## src/rtl/keypad_sequencer.sv

```systemverilog
// keypad_sequencer
// Front end of the calculator input path. Scans a 4x4 active-low matrix
// keypad one column at a time, debounces each press and release, encodes
// the key as 4*row+col and tracks the 2-bit entry state (A/OP/B/RES).
//
// Handshake: key_valid is a one-cycle valid strobe with no ready. While it
// is high, state/value carry a new accepted key. The consumer must capture
// the key in that cycle. state/value then hold until the next strobe.
module keypad_sequencer #(
  parameter int SCAN_DIV        = 4,
  parameter int DEBOUNCE_CYCLES = 16
) (
  input  logic       clk,
  input  logic       rst_n,
  input  logic [3:0] row,
  output logic [3:0] col,
  output logic       key_valid,
  output logic [1:0] state,
  output logic [3:0] value
);

  localparam int DIV_W = (SCAN_DIV > 2) ? $clog2(SCAN_DIV) : 1;
  localparam int DEB_W = $clog2(DEBOUNCE_CYCLES + 1);

  localparam logic [DIV_W-1:0] DIV_LAST = DIV_W'(SCAN_DIV - 1);
  localparam logic [DEB_W-1:0] DEB_LAST = DEB_W'(DEBOUNCE_CYCLES - 1);
  localparam logic [DEB_W-1:0] DEB_MAX  = DEB_W'(DEBOUNCE_CYCLES);

  // Scan FSM encoding
  localparam logic [1:0] ST_SCAN     = 2'd0;
  localparam logic [1:0] ST_DEBOUNCE = 2'd1;
  localparam logic [1:0] ST_EMIT     = 2'd2;
  localparam logic [1:0] ST_RELEASE  = 2'd3;

  // Entry state encoding, as reported on the state output
  localparam logic [1:0] ENT_A   = 2'b00;
  localparam logic [1:0] ENT_OP  = 2'b01;
  localparam logic [1:0] ENT_B   = 2'b10;
  localparam logic [1:0] ENT_RES = 2'b11;

  logic [3:0]       row_meta;
  logic [3:0]       row_sync;
  logic [1:0]       fsm;
  logic [DIV_W-1:0] div_cnt;
  logic [DEB_W-1:0] deb_cnt;
  logic [1:0]       col_idx;
  logic [1:0]       row_idx;
  logic [1:0]       entry;
  logic [1:0]       entry_next;
  logic [1:0]       low_idx;
  logic [3:0]       key_code;
  logic             any_low;
  logic             all_high;
  logic             latched_high;
  logic             scan_sample;
  logic             go_emit;
  logic             key_digit;
  logic             key_equals;

  // Exactly one column is driven low; the column is held outside SCAN so the
  // latched key stays visible on its row while debouncing and releasing.
  assign col = ~(4'b0001 << col_idx);

  assign any_low      = ~&row_sync;
  assign all_high     = &row_sync;
  assign latched_high = row_sync[row_idx];
  assign scan_sample  = (fsm == ST_SCAN) && (div_cnt == DIV_LAST);
  assign go_emit      = (fsm == ST_DEBOUNCE) && !latched_high && (deb_cnt == DEB_LAST);
  assign key_code     = {row_idx, col_idx};
  assign key_digit    = (key_code < 4'd10);
  assign key_equals   = (key_code == 4'hF);

  // Two-flop synchroniser for the asynchronous, pulled-up row inputs
  always_ff @(posedge clk or negedge rst_n) begin
    if (!rst_n) begin
      row_meta <= 4'hF;
      row_sync <= 4'hF;
    end else begin
      row_meta <= row;
      row_sync <= row_meta;
    end
  end

  // Lowest-index low row wins when several keys share the scanned column
  always_comb begin
    low_idx = 2'd0;
    for (int i = 3; i >= 0; i--) begin
      if (!row_sync[i]) low_idx = 2'(i);
    end
  end

  // Entry state transition for the key being emitted
  always_comb begin
    entry_next = entry;
    case (entry)
      ENT_A: begin
        if (key_digit || key_equals) entry_next = ENT_A;
        else                         entry_next = ENT_OP;
      end
      ENT_OP: begin
        if (key_digit) entry_next = ENT_B;
        else           entry_next = ENT_OP;
      end
      ENT_B: begin
        if (key_equals) entry_next = ENT_RES;
        else            entry_next = ENT_B;
      end
      default: begin
        if (key_digit || key_equals) entry_next = ENT_A;
        else                         entry_next = ENT_OP;
      end
    endcase
  end

  // Scan / debounce / emit / release sequencing with its counters
  always_ff @(posedge clk or negedge rst_n) begin
    if (!rst_n) begin
      fsm     <= ST_SCAN;
      div_cnt <= '0;
      deb_cnt <= '0;
      col_idx <= 2'd0;
      row_idx <= 2'd0;
    end else begin
      case (fsm)
        ST_SCAN: begin
          if (scan_sample) begin
            div_cnt <= '0;
            if (any_low) begin
              row_idx <= low_idx;
              deb_cnt <= '0;
              fsm     <= ST_DEBOUNCE;
            end else begin
              col_idx <= col_idx + 2'd1;
            end
          end else begin
            div_cnt <= div_cnt + DIV_W'(1);
          end
        end
        ST_DEBOUNCE: begin
          if (latched_high) begin
            // Glitch: rescan the same column from the start of its period
            deb_cnt <= '0;
            div_cnt <= '0;
            fsm     <= ST_SCAN;
          end else if (deb_cnt == DEB_LAST) begin
            deb_cnt <= '0;
            fsm     <= ST_EMIT;
          end else if (deb_cnt != DEB_MAX) begin
            deb_cnt <= deb_cnt + DEB_W'(1);
          end
        end
        ST_EMIT: begin
          deb_cnt <= '0;
          fsm     <= ST_RELEASE;
        end
        default: begin
          // Any low row (the held key or a second one) restarts the count,
          // so nothing new is accepted until the whole pad is released.
          if (!all_high) begin
            deb_cnt <= '0;
          end else if (deb_cnt == DEB_LAST) begin
            deb_cnt <= '0;
            div_cnt <= '0;
            col_idx <= col_idx + 2'd1;
            fsm     <= ST_SCAN;
          end else if (deb_cnt != DEB_MAX) begin
            deb_cnt <= deb_cnt + DEB_W'(1);
          end
        end
      endcase
    end
  end

  // Registered key outputs: loaded on entry to EMIT, strobe high only in EMIT
  always_ff @(posedge clk or negedge rst_n) begin
    if (!rst_n) begin
      key_valid <= 1'b0;
      state     <= 2'b00;
      value     <= 4'h0;
    end else begin
      key_valid <= go_emit;
      if (go_emit) begin
        state <= entry;
        value <= key_code;
      end
    end
  end

  // Entry state advances on the edge that ends the EMIT cycle
  always_ff @(posedge clk or negedge rst_n) begin
    if (!rst_n) begin
      entry <= ENT_A;
    end else if (fsm == ST_EMIT) begin
      entry <= entry_next;
    end
  end

endmodule

```

## config.mk

```make
export PLATFORM = asap7
export DESIGN_NAME = keypad_sequencer
export DESIGN_NICKNAME = d
export VERILOG_FILES = /design/src/rtl/keypad_sequencer.sv
export SDC_FILE = /design/constraint.sdc
export NUM_CORES = 1
export LEC_CHECK = 0
export BUFFER_PORTS_ARGS = -buffer_cell BUFx2_ASAP7_75t_R
export CAP_MARGIN = 25
export CORE_UTILIZATION = 48
export CORNER = TC
export CTS_BUF_LIST = BUFx8_ASAP7_75t_R
export DETAILED_ROUTE_END_ITERATION = 10
export PLACE_DENSITY = 0.79
export SYNTH_ARGS = -nofsm -noshare
export SYNTH_HDL_FRONTEND = slang
export SYNTH_SLANG_ARGS = --single-unit
```

## constraint.sdc

```tcl
# times in ps, capacitances in fF
create_clock -name clk -period 320 [get_ports clk]
set_clock_uncertainty 15 [all_clocks]
set_input_delay 80 -clock clk [delete_from_list [all_inputs] [get_ports clk]]
set_output_delay 80 -clock clk [all_outputs]
set_load 2 [all_outputs]
```

; Word level (Yosys, flattened, before mapping)
; Cells that the tools add are included.
[word_totals]
output_inout_bits = 11
in_bits = 6
wordCells = 83
ff_bits = 30
[classes]
shifts = 1
eq_ne = 12
n_lt_le_gt_ge = 2
bitwise = 4
reduce_logical = 18
add_sub_neg = 3
n_mux = 32
[op_table]
columns = operator, n
row1 = $mux W2, 17
row2 = $mux W5, 6
row3 = $pmux W5 S3, 1
row4 = $pmux W2 S3, 2
row5 = $pmux W2 S2, 2
row6 = $reduce_and A4 Y1, 2
row7 = $reduce_bool A4 Y1, 2
row8 = $reduce_and A7 Y1, 1
row9 = $eq A2 B2 Y1 const B, 3
row10 = $ne A2 B2 Y1 const B, 3
row11 = $reduce_bool A3 Y1, 2
row12 = $add A5 B1 Y5 const B, 1
row13 = $eq A5 B4 Y1 const B, 1
row14 = $ne A5 B5 Y1 const B, 1
row15 = $reduce_and A5 Y1, 1
row16 = $add A2 B1 Y2 const B, 2
row17 = $eq A2 B1 Y1 const B, 2
row18 = $eq A4 B4 Y1 const B, 1
row19 = $lt A4 B4 Y1 const B, 1
row20 = $not A4 Y4, 1
row21 = $shl A1 B2 Y4 const A, 1
row22 = $logic_and A1 B1 Y1, 3
row23 = $lt A2 B3 Y1 const B, 1
row24 = $mux W1, 3
row25 = 10 further kinds, 12

; Depth between registers and ports, before layout
; Gate-level depths: netlist of run 1.
[logic_depth]
word_depth = 5
ltp_mapped = 6
mapped_depth_nobuf = 6

; Worst setup path after synthesis of run 1
; Ideal clock, no wire load.
[synth_timing]
kind = reg-to-reg
start = register row_sync[1]
end = register deb_cnt[2]
path_slack_ps = 60.5
synth_period_minus_slack_ps = 259.5
path_buffers = 0
arrival_time_ps = 225.9
stages_incl_launch_ff = 6
cell_sequence = DFFASRHQNx1 -> OR4x2 -> AOI21x1 -> OR3x1 -> XOR2x2 -> AND2x4
[synth_between]
elab_chain_len = 4
word_cells_on_any_way = 8
cone_classes = eq/ne (1) / mux (5) / reduce/logical (2)
[synth_lines]
columns = element, line_no
row1 = from (decl), 42  ; logic [3:0] row_sync;
row2 = from (signal assigned), 80  ; row_sync <= row_meta;
row3 = $bmux W1 S2, 66  ; assign latched_high = row_sync[row_idx];
row4 = $mux W1 (implied by the code), 66
row5 = $mux W5, 140  ; if (latched_high) begin
row6 = $pmux W5 S3, 124  ; case (fsm)
row7 = to (signal assigned), 149  ; deb_cnt <= deb_cnt + DEB_W'(1);
row8 = to (signal assigned), 167  ; deb_cnt <= deb_cnt + DEB_W'(1);
row9 = to (decl), 45  ; logic [DEB_W-1:0] deb_cnt;
; Several ways; a longest one is shown, not always the timed one. The select of a mux whose other input is x is not followed.
; A chain may end at the register's enable or synchronous reset.

; Worst setup path after layout of run 1
[layout_timing]
start = register col_idx[0]
end = output col[1]
[layout_between]
elab_chain_len = 2
[layout_lines]
columns = element, line_no
row1 = from (decl), 46  ; logic [1:0] col_idx;
row2 = from (signal assigned), 133  ; col_idx <= col_idx + 2'd1;
row3 = from (signal assigned), 164  ; col_idx <= col_idx + 2'd1;
row4 = $shl A1 B2 Y4, 62  ; assign col = ~(4'b0001 << col_idx);
row5 = $not A4 Y4, 62
row6 = to (decl), 16  ; output logic [3:0] col,
; Every way passes these cells.

==> results by group, run 1 <==
Status
  • Status: finished, final reports clean

Logic synthesis
  • Syn Area/Cell: 0.145 um^2
  • Compound-Gate Fraction of Synth Area: between 10% and 20%
  • Distinct cells, synth: 30
  • Post-synthesis register bit count: 30
  • Post-Synthesis Cell Area: 21.4 um^2
  • XOR/XNOR share of the synthesized area: under 10%
  • Post-synthesis sequential area ratio: 53.2%
  • Simple-gate area share of the yosys netlist: 16.8%
  • Adder-cell area share of the yosys netlist: 0%
  • YS warnings: 1
  • Largest family of logic cells by synthesized area: compound AO/OA/AOI/OAI gates
  • Synth Instances: around 150

Worst setup path
  • CP Launch Type: flip-flop
  • CP endpoint kind: output pin
  • Reg2reg start: fsm[0]$_DFFE_PN0P_
  • Crit Path Category: flip-flop to output pin
  • RR Endpoint: fsm[1]$_DFFE_PN0P_
  • Worst path required time: approximately 230 ps
  • R2r setup slk: between 30 and 40 ps
  • R2r worst-path depth: 6
  • Crit. Startpoint: col_idx[0]$_DFFE_PN0P_
  • CP arrival: around 200 ps
  • Crit-path max FO: 7
  • Worst Setup EP: col[1]

Final layout
  • Finished Cell Area: between 20 and 30 um^2
  • Final layout net count: roughly 200
  • Antenna Cells: 0
  • Syn-to-layout area delta: 22.0%
  • Layout cell share with drive strength beyond 1: 25.4%
  • Final core utilization: 60.5%
  • Non-Filler Instances: 245

Route
  • Final WL: 336 um
  • DR iter-0 viols: 27
  • Final ANT Viol Nets: 0
  • TritonRoute pass-1 iters: 3
  • Via density: a little under 6
  • Vias: around 1,400
  • DRC violation count after routing: 0
  • DR WL/cell: between 1 and 1.5 um

STA
  • Final setup violation count: 0
  • Highest Clock Rate: approximately 3.4 GHz
  • Fin. Hold Viols: 0
  • Minimum clock period: about 290 ps
  • Setup WS post-layout: roughly 28 ps
  • Slew Viols, Final: 0
  • Max-slew headroom: between 50% and 60%
  • Setup TNS: 0 ps
  • Worst hold slack: between 15 and 20 ps
  • RSZ-0062 raised after global routing: no
  • Worst Tran Pin Value: 140 ps
  • Fin crit share: approximately 91%

CTS
  • Worst-Skew Late Latency: 46 ps
  • Post-cts resize count: 0
  • CTS tree: built
  • Clock transition at the registers of the reported paths: approximately 14 ps
  • Clk sinks: 30
  • CTS Root Cell: BUFx8
  • Max Root-Sink Buffers: 2
  • H-Tree Depth: 2
  • Total CTS buffers: 5
  • Setup Buffers After CTS: 0
  • Hold_buf cts: 0

Global route
  • Gr usage total: slightly above 6%
  • Largest net degree at the start of global routing: 31
  • Via count of the first global-routing pass: 1,303
  • GR Overflow Total: 0
  • Global-route wire length before repair: a little under 600 um

Floorplanning
  • Core area: 43.0 um^2
  • # rows: 24
  • Die X: around 8.7 um
  • Die ar.: roughly 75 um^2
  • Die height: between 8 and 9 um
  • Initial core utilization: between 40 and 50%
  • Number of I/O pins: 17

Power
  • Clock share of power: between 20 and 30%
  • Sw Share: between 30% and 40%
  • Comb pwr share: around 34%
  • Worst VDD drop: 2.95 mV
  • Leakage power figure: 18.4 nW
  • Sequential share of power: between 30% and 40%
  • Pwr/cell area: ~13,000 nW/um^2
  • Design Power: 0.348 mW
  • Internal power: between 0.2 and 0.25 mW
  • Net Switching: between 0.1 and 0.15 mW

Place
  • RD Place Congestion: 0.497
  • Dpl cells: 237
  • Post-placement cell area: roughly 25 um^2
  • Place WS: 37.2 ps
  • I/O Buffers: 16
  • Detailed Place HPWL: approximately 260 um

Worst hold path
  • HP Class: primary input to flip-flop

Flow run
  • Max capacitance violation total: 0
[flip-flops by register name, summed over array words and instances, names as in the netlist]
name / cells
row_sync: 4
deb_cnt: 5
value: 4
key_valid: 1
col_idx: 2
fsm: 2
entry: 2
row_meta: 4
row_idx: 2
state: 2
div_cnt: 2
[layout make-up]
| cell class | instances | area (um^2) |
|---|---|---|
| Inverter | 29 | 1.31 |
| Fill cell | 221 | 17.0 |
| Clock buffer | 5 | 0.875 |
| Tie cell | 30 | 1.31 |
| Tap cell | 48 | 1.40 |
| Timing Repair Buffer | 18 | 1.34 |
| Multi-Input combinational cell | 82 | 8.24 |
| Sequential cell | 30 | 11.4 |
| Clock inverter | 3 | 0.204 |
[placed cells by master (no fill, tap or decap), types with 2 or more instances in the layout]
cell type	Yosys	layout
OR3x1	7	7
TIEHIx1	1	30
AOI21x1	2	2
OR4x2	2	2
AND2x2	2	2
XNOR2x2	2	2
INVx1	27	28
INVx3	1	2
BUFx2	3	16
DFFASRHQNx1	30	30
BUFx3	2	2
AO21x1	20	20
AND3x1	10	10
OA21x2	7	7
OA211x2	4	4
BUFx8	0	5
OAI21x1	5	5
NOR2x1	3	3
NAND2x1	7	7
[per-layer routing]
| layer | part of all wire (%) | vias to the layer above | routed length (um) | track usage [%] |
|---|---|---|---|---|
| M3 | 50 | 91 | 169 | 12.3 |
| M1 | - | 549 | - | - |
| M6 | 0 | 0 | 0 | 0 |
| M2 | 36 | 767 | 120 | 12.6 |
| M7 | 0 | - | 0 | 0 |
| M5 | 1.5 | 0 | 5 | 1.87 |
| M4 | 12 | 6 | 41 | 2.81 |
[worst min-delay path by stage]
stage / startpoint / endpoint / slack [ps] / depth (start not counted)
2_1_floorplan: row_meta[0]$_DFF_PN1_ / row_sync[0]$_DFF_PN1_ / 32 / 1
3_3_place_gp: row_meta[2]$_DFF_PN1_ / row_sync[2]$_DFF_PN1_ / 32 / 1
3_5_place_dp: row_meta[0]$_DFF_PN1_ / row_sync[0]$_DFF_PN1_ / 32 / 1
4_1_cts: row[3] / row_meta[3]$_DFF_PN1_ / 19 / 1
6_report: row[2] / row_meta[2]$_DFF_PN1_ / 20 / 1
5_1_grt: row[2] / row_meta[2]$_DFF_PN1_ / 18 / 1
[worst max-delay path, stage by stage, from the launching register on]
cell and delay (ps):
DFFASRHQNx1 85, INVx1 25, NAND2x1 15, BUFx2 25
[kinds of logic after synthesis]
| logic type | after synthesis |
|---|---|
| AO/OA/AOI/OAI | 41 |
| XOR/XNOR | 3 |
| buffers and inverters | 34 |
| flip-flops | 30 |
| other | 1 |
| AND/OR/NAND/NOR | 38 |
[cells in the mapped netlist]
| cell | count | area share, % |
|---|---|---|
| AND2x2 | 2 | 0.82 |
| AND2x4 | 1 | 0.68 |
| AND3x1 | 10 | 4.1 |
| AND4x1 | 1 | 0.48 |
| AND5x1 | 1 | 0.55 |
| AO21x1 | 20 | 8.2 |
| AO22x1 | 1 | 0.61 |
| AO22x2 | 1 | 0.68 |
| AOI21x1 | 2 | 1.1 |
| AOI22x1 | 1 | 0.68 |
| BUFx2 | 3 | 1.0 |
| BUFx3 | 2 | 0.82 |
| DFFASRHQNx1 | 30 | 53 |
| INVx1 | 27 | 5.5 |
| INVx2 | 1 | 0.27 |
| INVx3 | 1 | 0.34 |
| NAND2x1 | 7 | 2.9 |
| NOR2x1 | 3 | 1.2 |
| NOR2x2 | 1 | 0.68 |
| OA211x2 | 4 | 2.2 |
| OA21x2 | 7 | 3.3 |
| OAI21x1 | 5 | 2.7 |
| OR2x2 | 1 | 0.41 |
| OR2x4 | 1 | 0.55 |
| OR3x1 | 7 | 2.9 |
| OR4x1 | 1 | 0.48 |
| OR4x2 | 2 | 1.1 |
| TIEHIx1 | 1 | 0.20 |
| XNOR2x2 | 2 | 1.5 |
| XOR2x2 | 1 | 0.75 |
[power by group through the flow]
stage | Clock, mW | Sequential [mW] | Combinational (mW)
finish | 0.0973 | 0.134 | 0.117
global route | 0.102 | 0.136 | 0.123
CTS | 0.0985 | 0.134 | 0.117
detailed placement | 0 | 0.135 | 0.116
global placement | 0 | 0.134 | 0.113
floorplan | 0 | 0.124 | 0.110
No activity file was read; power rests on OpenSTA's default activity.
==> run 2, diff against run 1 <==
- PLACE_DENSITY: 0.79 -> unset
- PLACE_DENSITY_LB_ADDON: unset -> 0.3
==> run 2 against run 1 <==
  * Cell count shrank 0.41%
  * Clock-buffer cell count grew 1
  * Routed wire length shrank 0.89%
  * Global-route usage shrank 0.074 points
  * First-iteration DRC count grew 110%
  * Total power grew 2.1%
  * Utilization grew 0.068 points
  * Critical path depth is the same
  * Via count shrank 0.21%
  * Flip-flop and latch count is the same
  * Critical path type unchanged
  * Critical endpoint unchanged
==> results by group, run 2 (same netlist as run 1, synthesis figures left out) <==
STA
  • Worst hold slack: between 15 and 20 ps
  • Max-slew headroom: 56.3%
  • Final setup violation count: 0
  • Fin. Hold Viols: 0
  • Slew Viols, Final: 0
  • Worst Tran Pin Value: 140 ps
  • RSZ-0062 raised after global routing: no
  • Highest Clock Rate: 3.43 GHz
  • Setup TNS: 0 ps
  • Fin crit share: between 90% and 100%
  • Minimum clock period: roughly 300 ps

Worst setup path
  • CP endpoint kind: output pin
  • CP arrival: 197 ps
  • Crit-path max FO: 7
  • Crit Path Category: flip-flop to output pin
  • CP Launch Type: flip-flop
  • Worst path required time: around 230 ps

Route
  • Final ANT Viol Nets: 0
  • M4 WL: approximately 33 um
  • DR WL/cell: 1.36 um
  • DRC violation count after routing: 0
  • TritonRoute pass-1 iters: 3
  • DR iter-0 viols: just under 60
  • Via density: 5.78
  • Vias: ~1,400
  • Final WL: approximately 330 um
  • M3 routed WL: around 170 um
  • M2 Routed Length: between 100 and 150 um

Power
  • Sequential share of power: 36.9%
  • Leakage power figure: 18.4 nW
  • Internal power: 0.228 mW
  • Pwr/cell area: between 10,000 and 15,000 nW/um^2
  • Comb pwr share: around a third
  • Clock share of power: 30.0%
  • Design Power: 0.355 mW
  • Worst VDD drop: about 2.3 mV
  • Sw Share: between 30% and 40%
  • Net Switching: between 0.1 and 0.15 mW

Place
  • I/O Buffers: 16
  • Detailed Place HPWL: about 260 um
  • Dpl cells: between 200 and 250
  • RD Place Congestion: 0.516

Final layout
  • Max reg flops: 5
  • Non-Filler Instances: 244
  • Antenna Cells: 0
  • # fillers: 220
  • Syn-to-layout area delta: 22.1%
  • Layout cell share with drive strength beyond 1: 25.5%
  • Commonest non-fill, non-tap cells in the layout: 30 x DFFASRHQNx1, 30 x TIEHIx1, 27 x INVx1
  • Final layout net count: ~200
  • Reg with most FFs: deb_cnt

CTS
  • Max Root-Sink Buffers: 2
  • H-Tree Depth: 2
  • Total CTS buffers: 5
  • Worst-Skew Late Latency: between 40 and 50 ps
  • Clk sinks: 30
  • Clock transition at the registers of the reported paths: approximately 14 ps
  • Setup Buffers After CTS: 0
  • Hold_buf cts: 0
  • CTS Root Cell: BUFx8
  • CTS tree: built
  • Post-cts resize count: 0

Global route
  • Gr usage total: about 6%
  • Global-route wire length before repair: around 580 um
  • Via count of the first global-routing pass: between 1,000 and 1,500
  • Largest net degree at the start of global routing: 31
  • GR Overflow Total: 0

Flow run
  • Max capacitance violation total: 0

Floorplanning
  • Die height: 8.67 um
  • Die ar.: between 70 and 80 um^2
  • Die X: between 8 and 9 um
  • # rows: 24
  • Initial core utilization: 49.6%
  • Core area: approximately 43 um^2
  • Number of I/O pins: 17

Status
  • Status: finished, final reports clean

Worst hold path
  • HP Class: primary input to flip-flop
## run 2: cell types whose count changed in the layout (fill, tap and decap cells not counted)
cell / change
BUFx3: -1
BUFx8: +1
INVx2: +1
INVx3: -1
INVx1: -1
## run 2: area by class of cell
class	count	area (um^2)	area share [%]
Multi-Input combinational cell	82	8.24	31.6
Tie cell	30	1.31	5.03
Inverter	29	1.31	5.03
Clock inverter	2	0.146	0.559
Tap cell	48	1.40	5.37
Clock buffer	6	1.05	4.02
Timing Repair Buffer	17	1.25	4.81
Sequential cell	30	11.4	43.6
## run 2: stage by stage
step                worst slack, ps  util, %  instance area, um^2
finish                         28.3     60.6                 26.1
global route                   20.2     60.6                 26.1
CTS                            27.6     60.6                 26.1
detailed placement             39.2     57.8                 24.9
global placement               42.7     57.8                 24.9
floorplan                      60.5        -                 22.6
## run 2: metal layers
layer / up-vias / global-route usage (%) / share of wire (%)
M7: - / 0 / 0
M6: 0 / 0 / 0
M5: 0 / 2.15 / 2.4
M4: 8 / 2.86 / 9.9
M3: 75 / 11.9 / 52
M2: 780 / 12.4 / 35
M1: 547 / - / -
## run 2: power groups by stage
stage                     sequential, mW  combinational [mW]  clock, mW
after floorplan                    0.124               0.110          0
after global placement             0.132               0.116          0
after detailed placement           0.133               0.117          0
after CTS                          0.131               0.117      0.108
after global routing               0.133               0.124      0.111
final                              0.131               0.117      0.107
## run 2: path summary, 6_finish.rpt
check                                             from                     end  slack, ps  depth (start not counted)
worst max-delay path            col_idx[0]$_DFFE_PN0P_                  col[1]         28                          3
worst min-delay path                            row[2]   row_meta[2]$_DFF_PN1_         20                          1
worst max register to register      fsm[1]$_DFFE_PN0P_  deb_cnt[2]$_DFFE_PN0P_         36                          5
worst min register to register   row_meta[3]$_DFF_PN1_   row_sync[3]$_DFF_PN1_         32                          1
max in group asynchronous                        rst_n   row_meta[1]$_DFF_PN1_        182                          1
min in group asynchronous                        rst_n    value[1]$_DFFE_PN0P_         41                          1
## run 2: critical path, cell delays in order, from the launching register on
cell and delay (ps):
DFFASRHQNx1 86, INVx1 25, NAND2x1 15, BUFx2 25
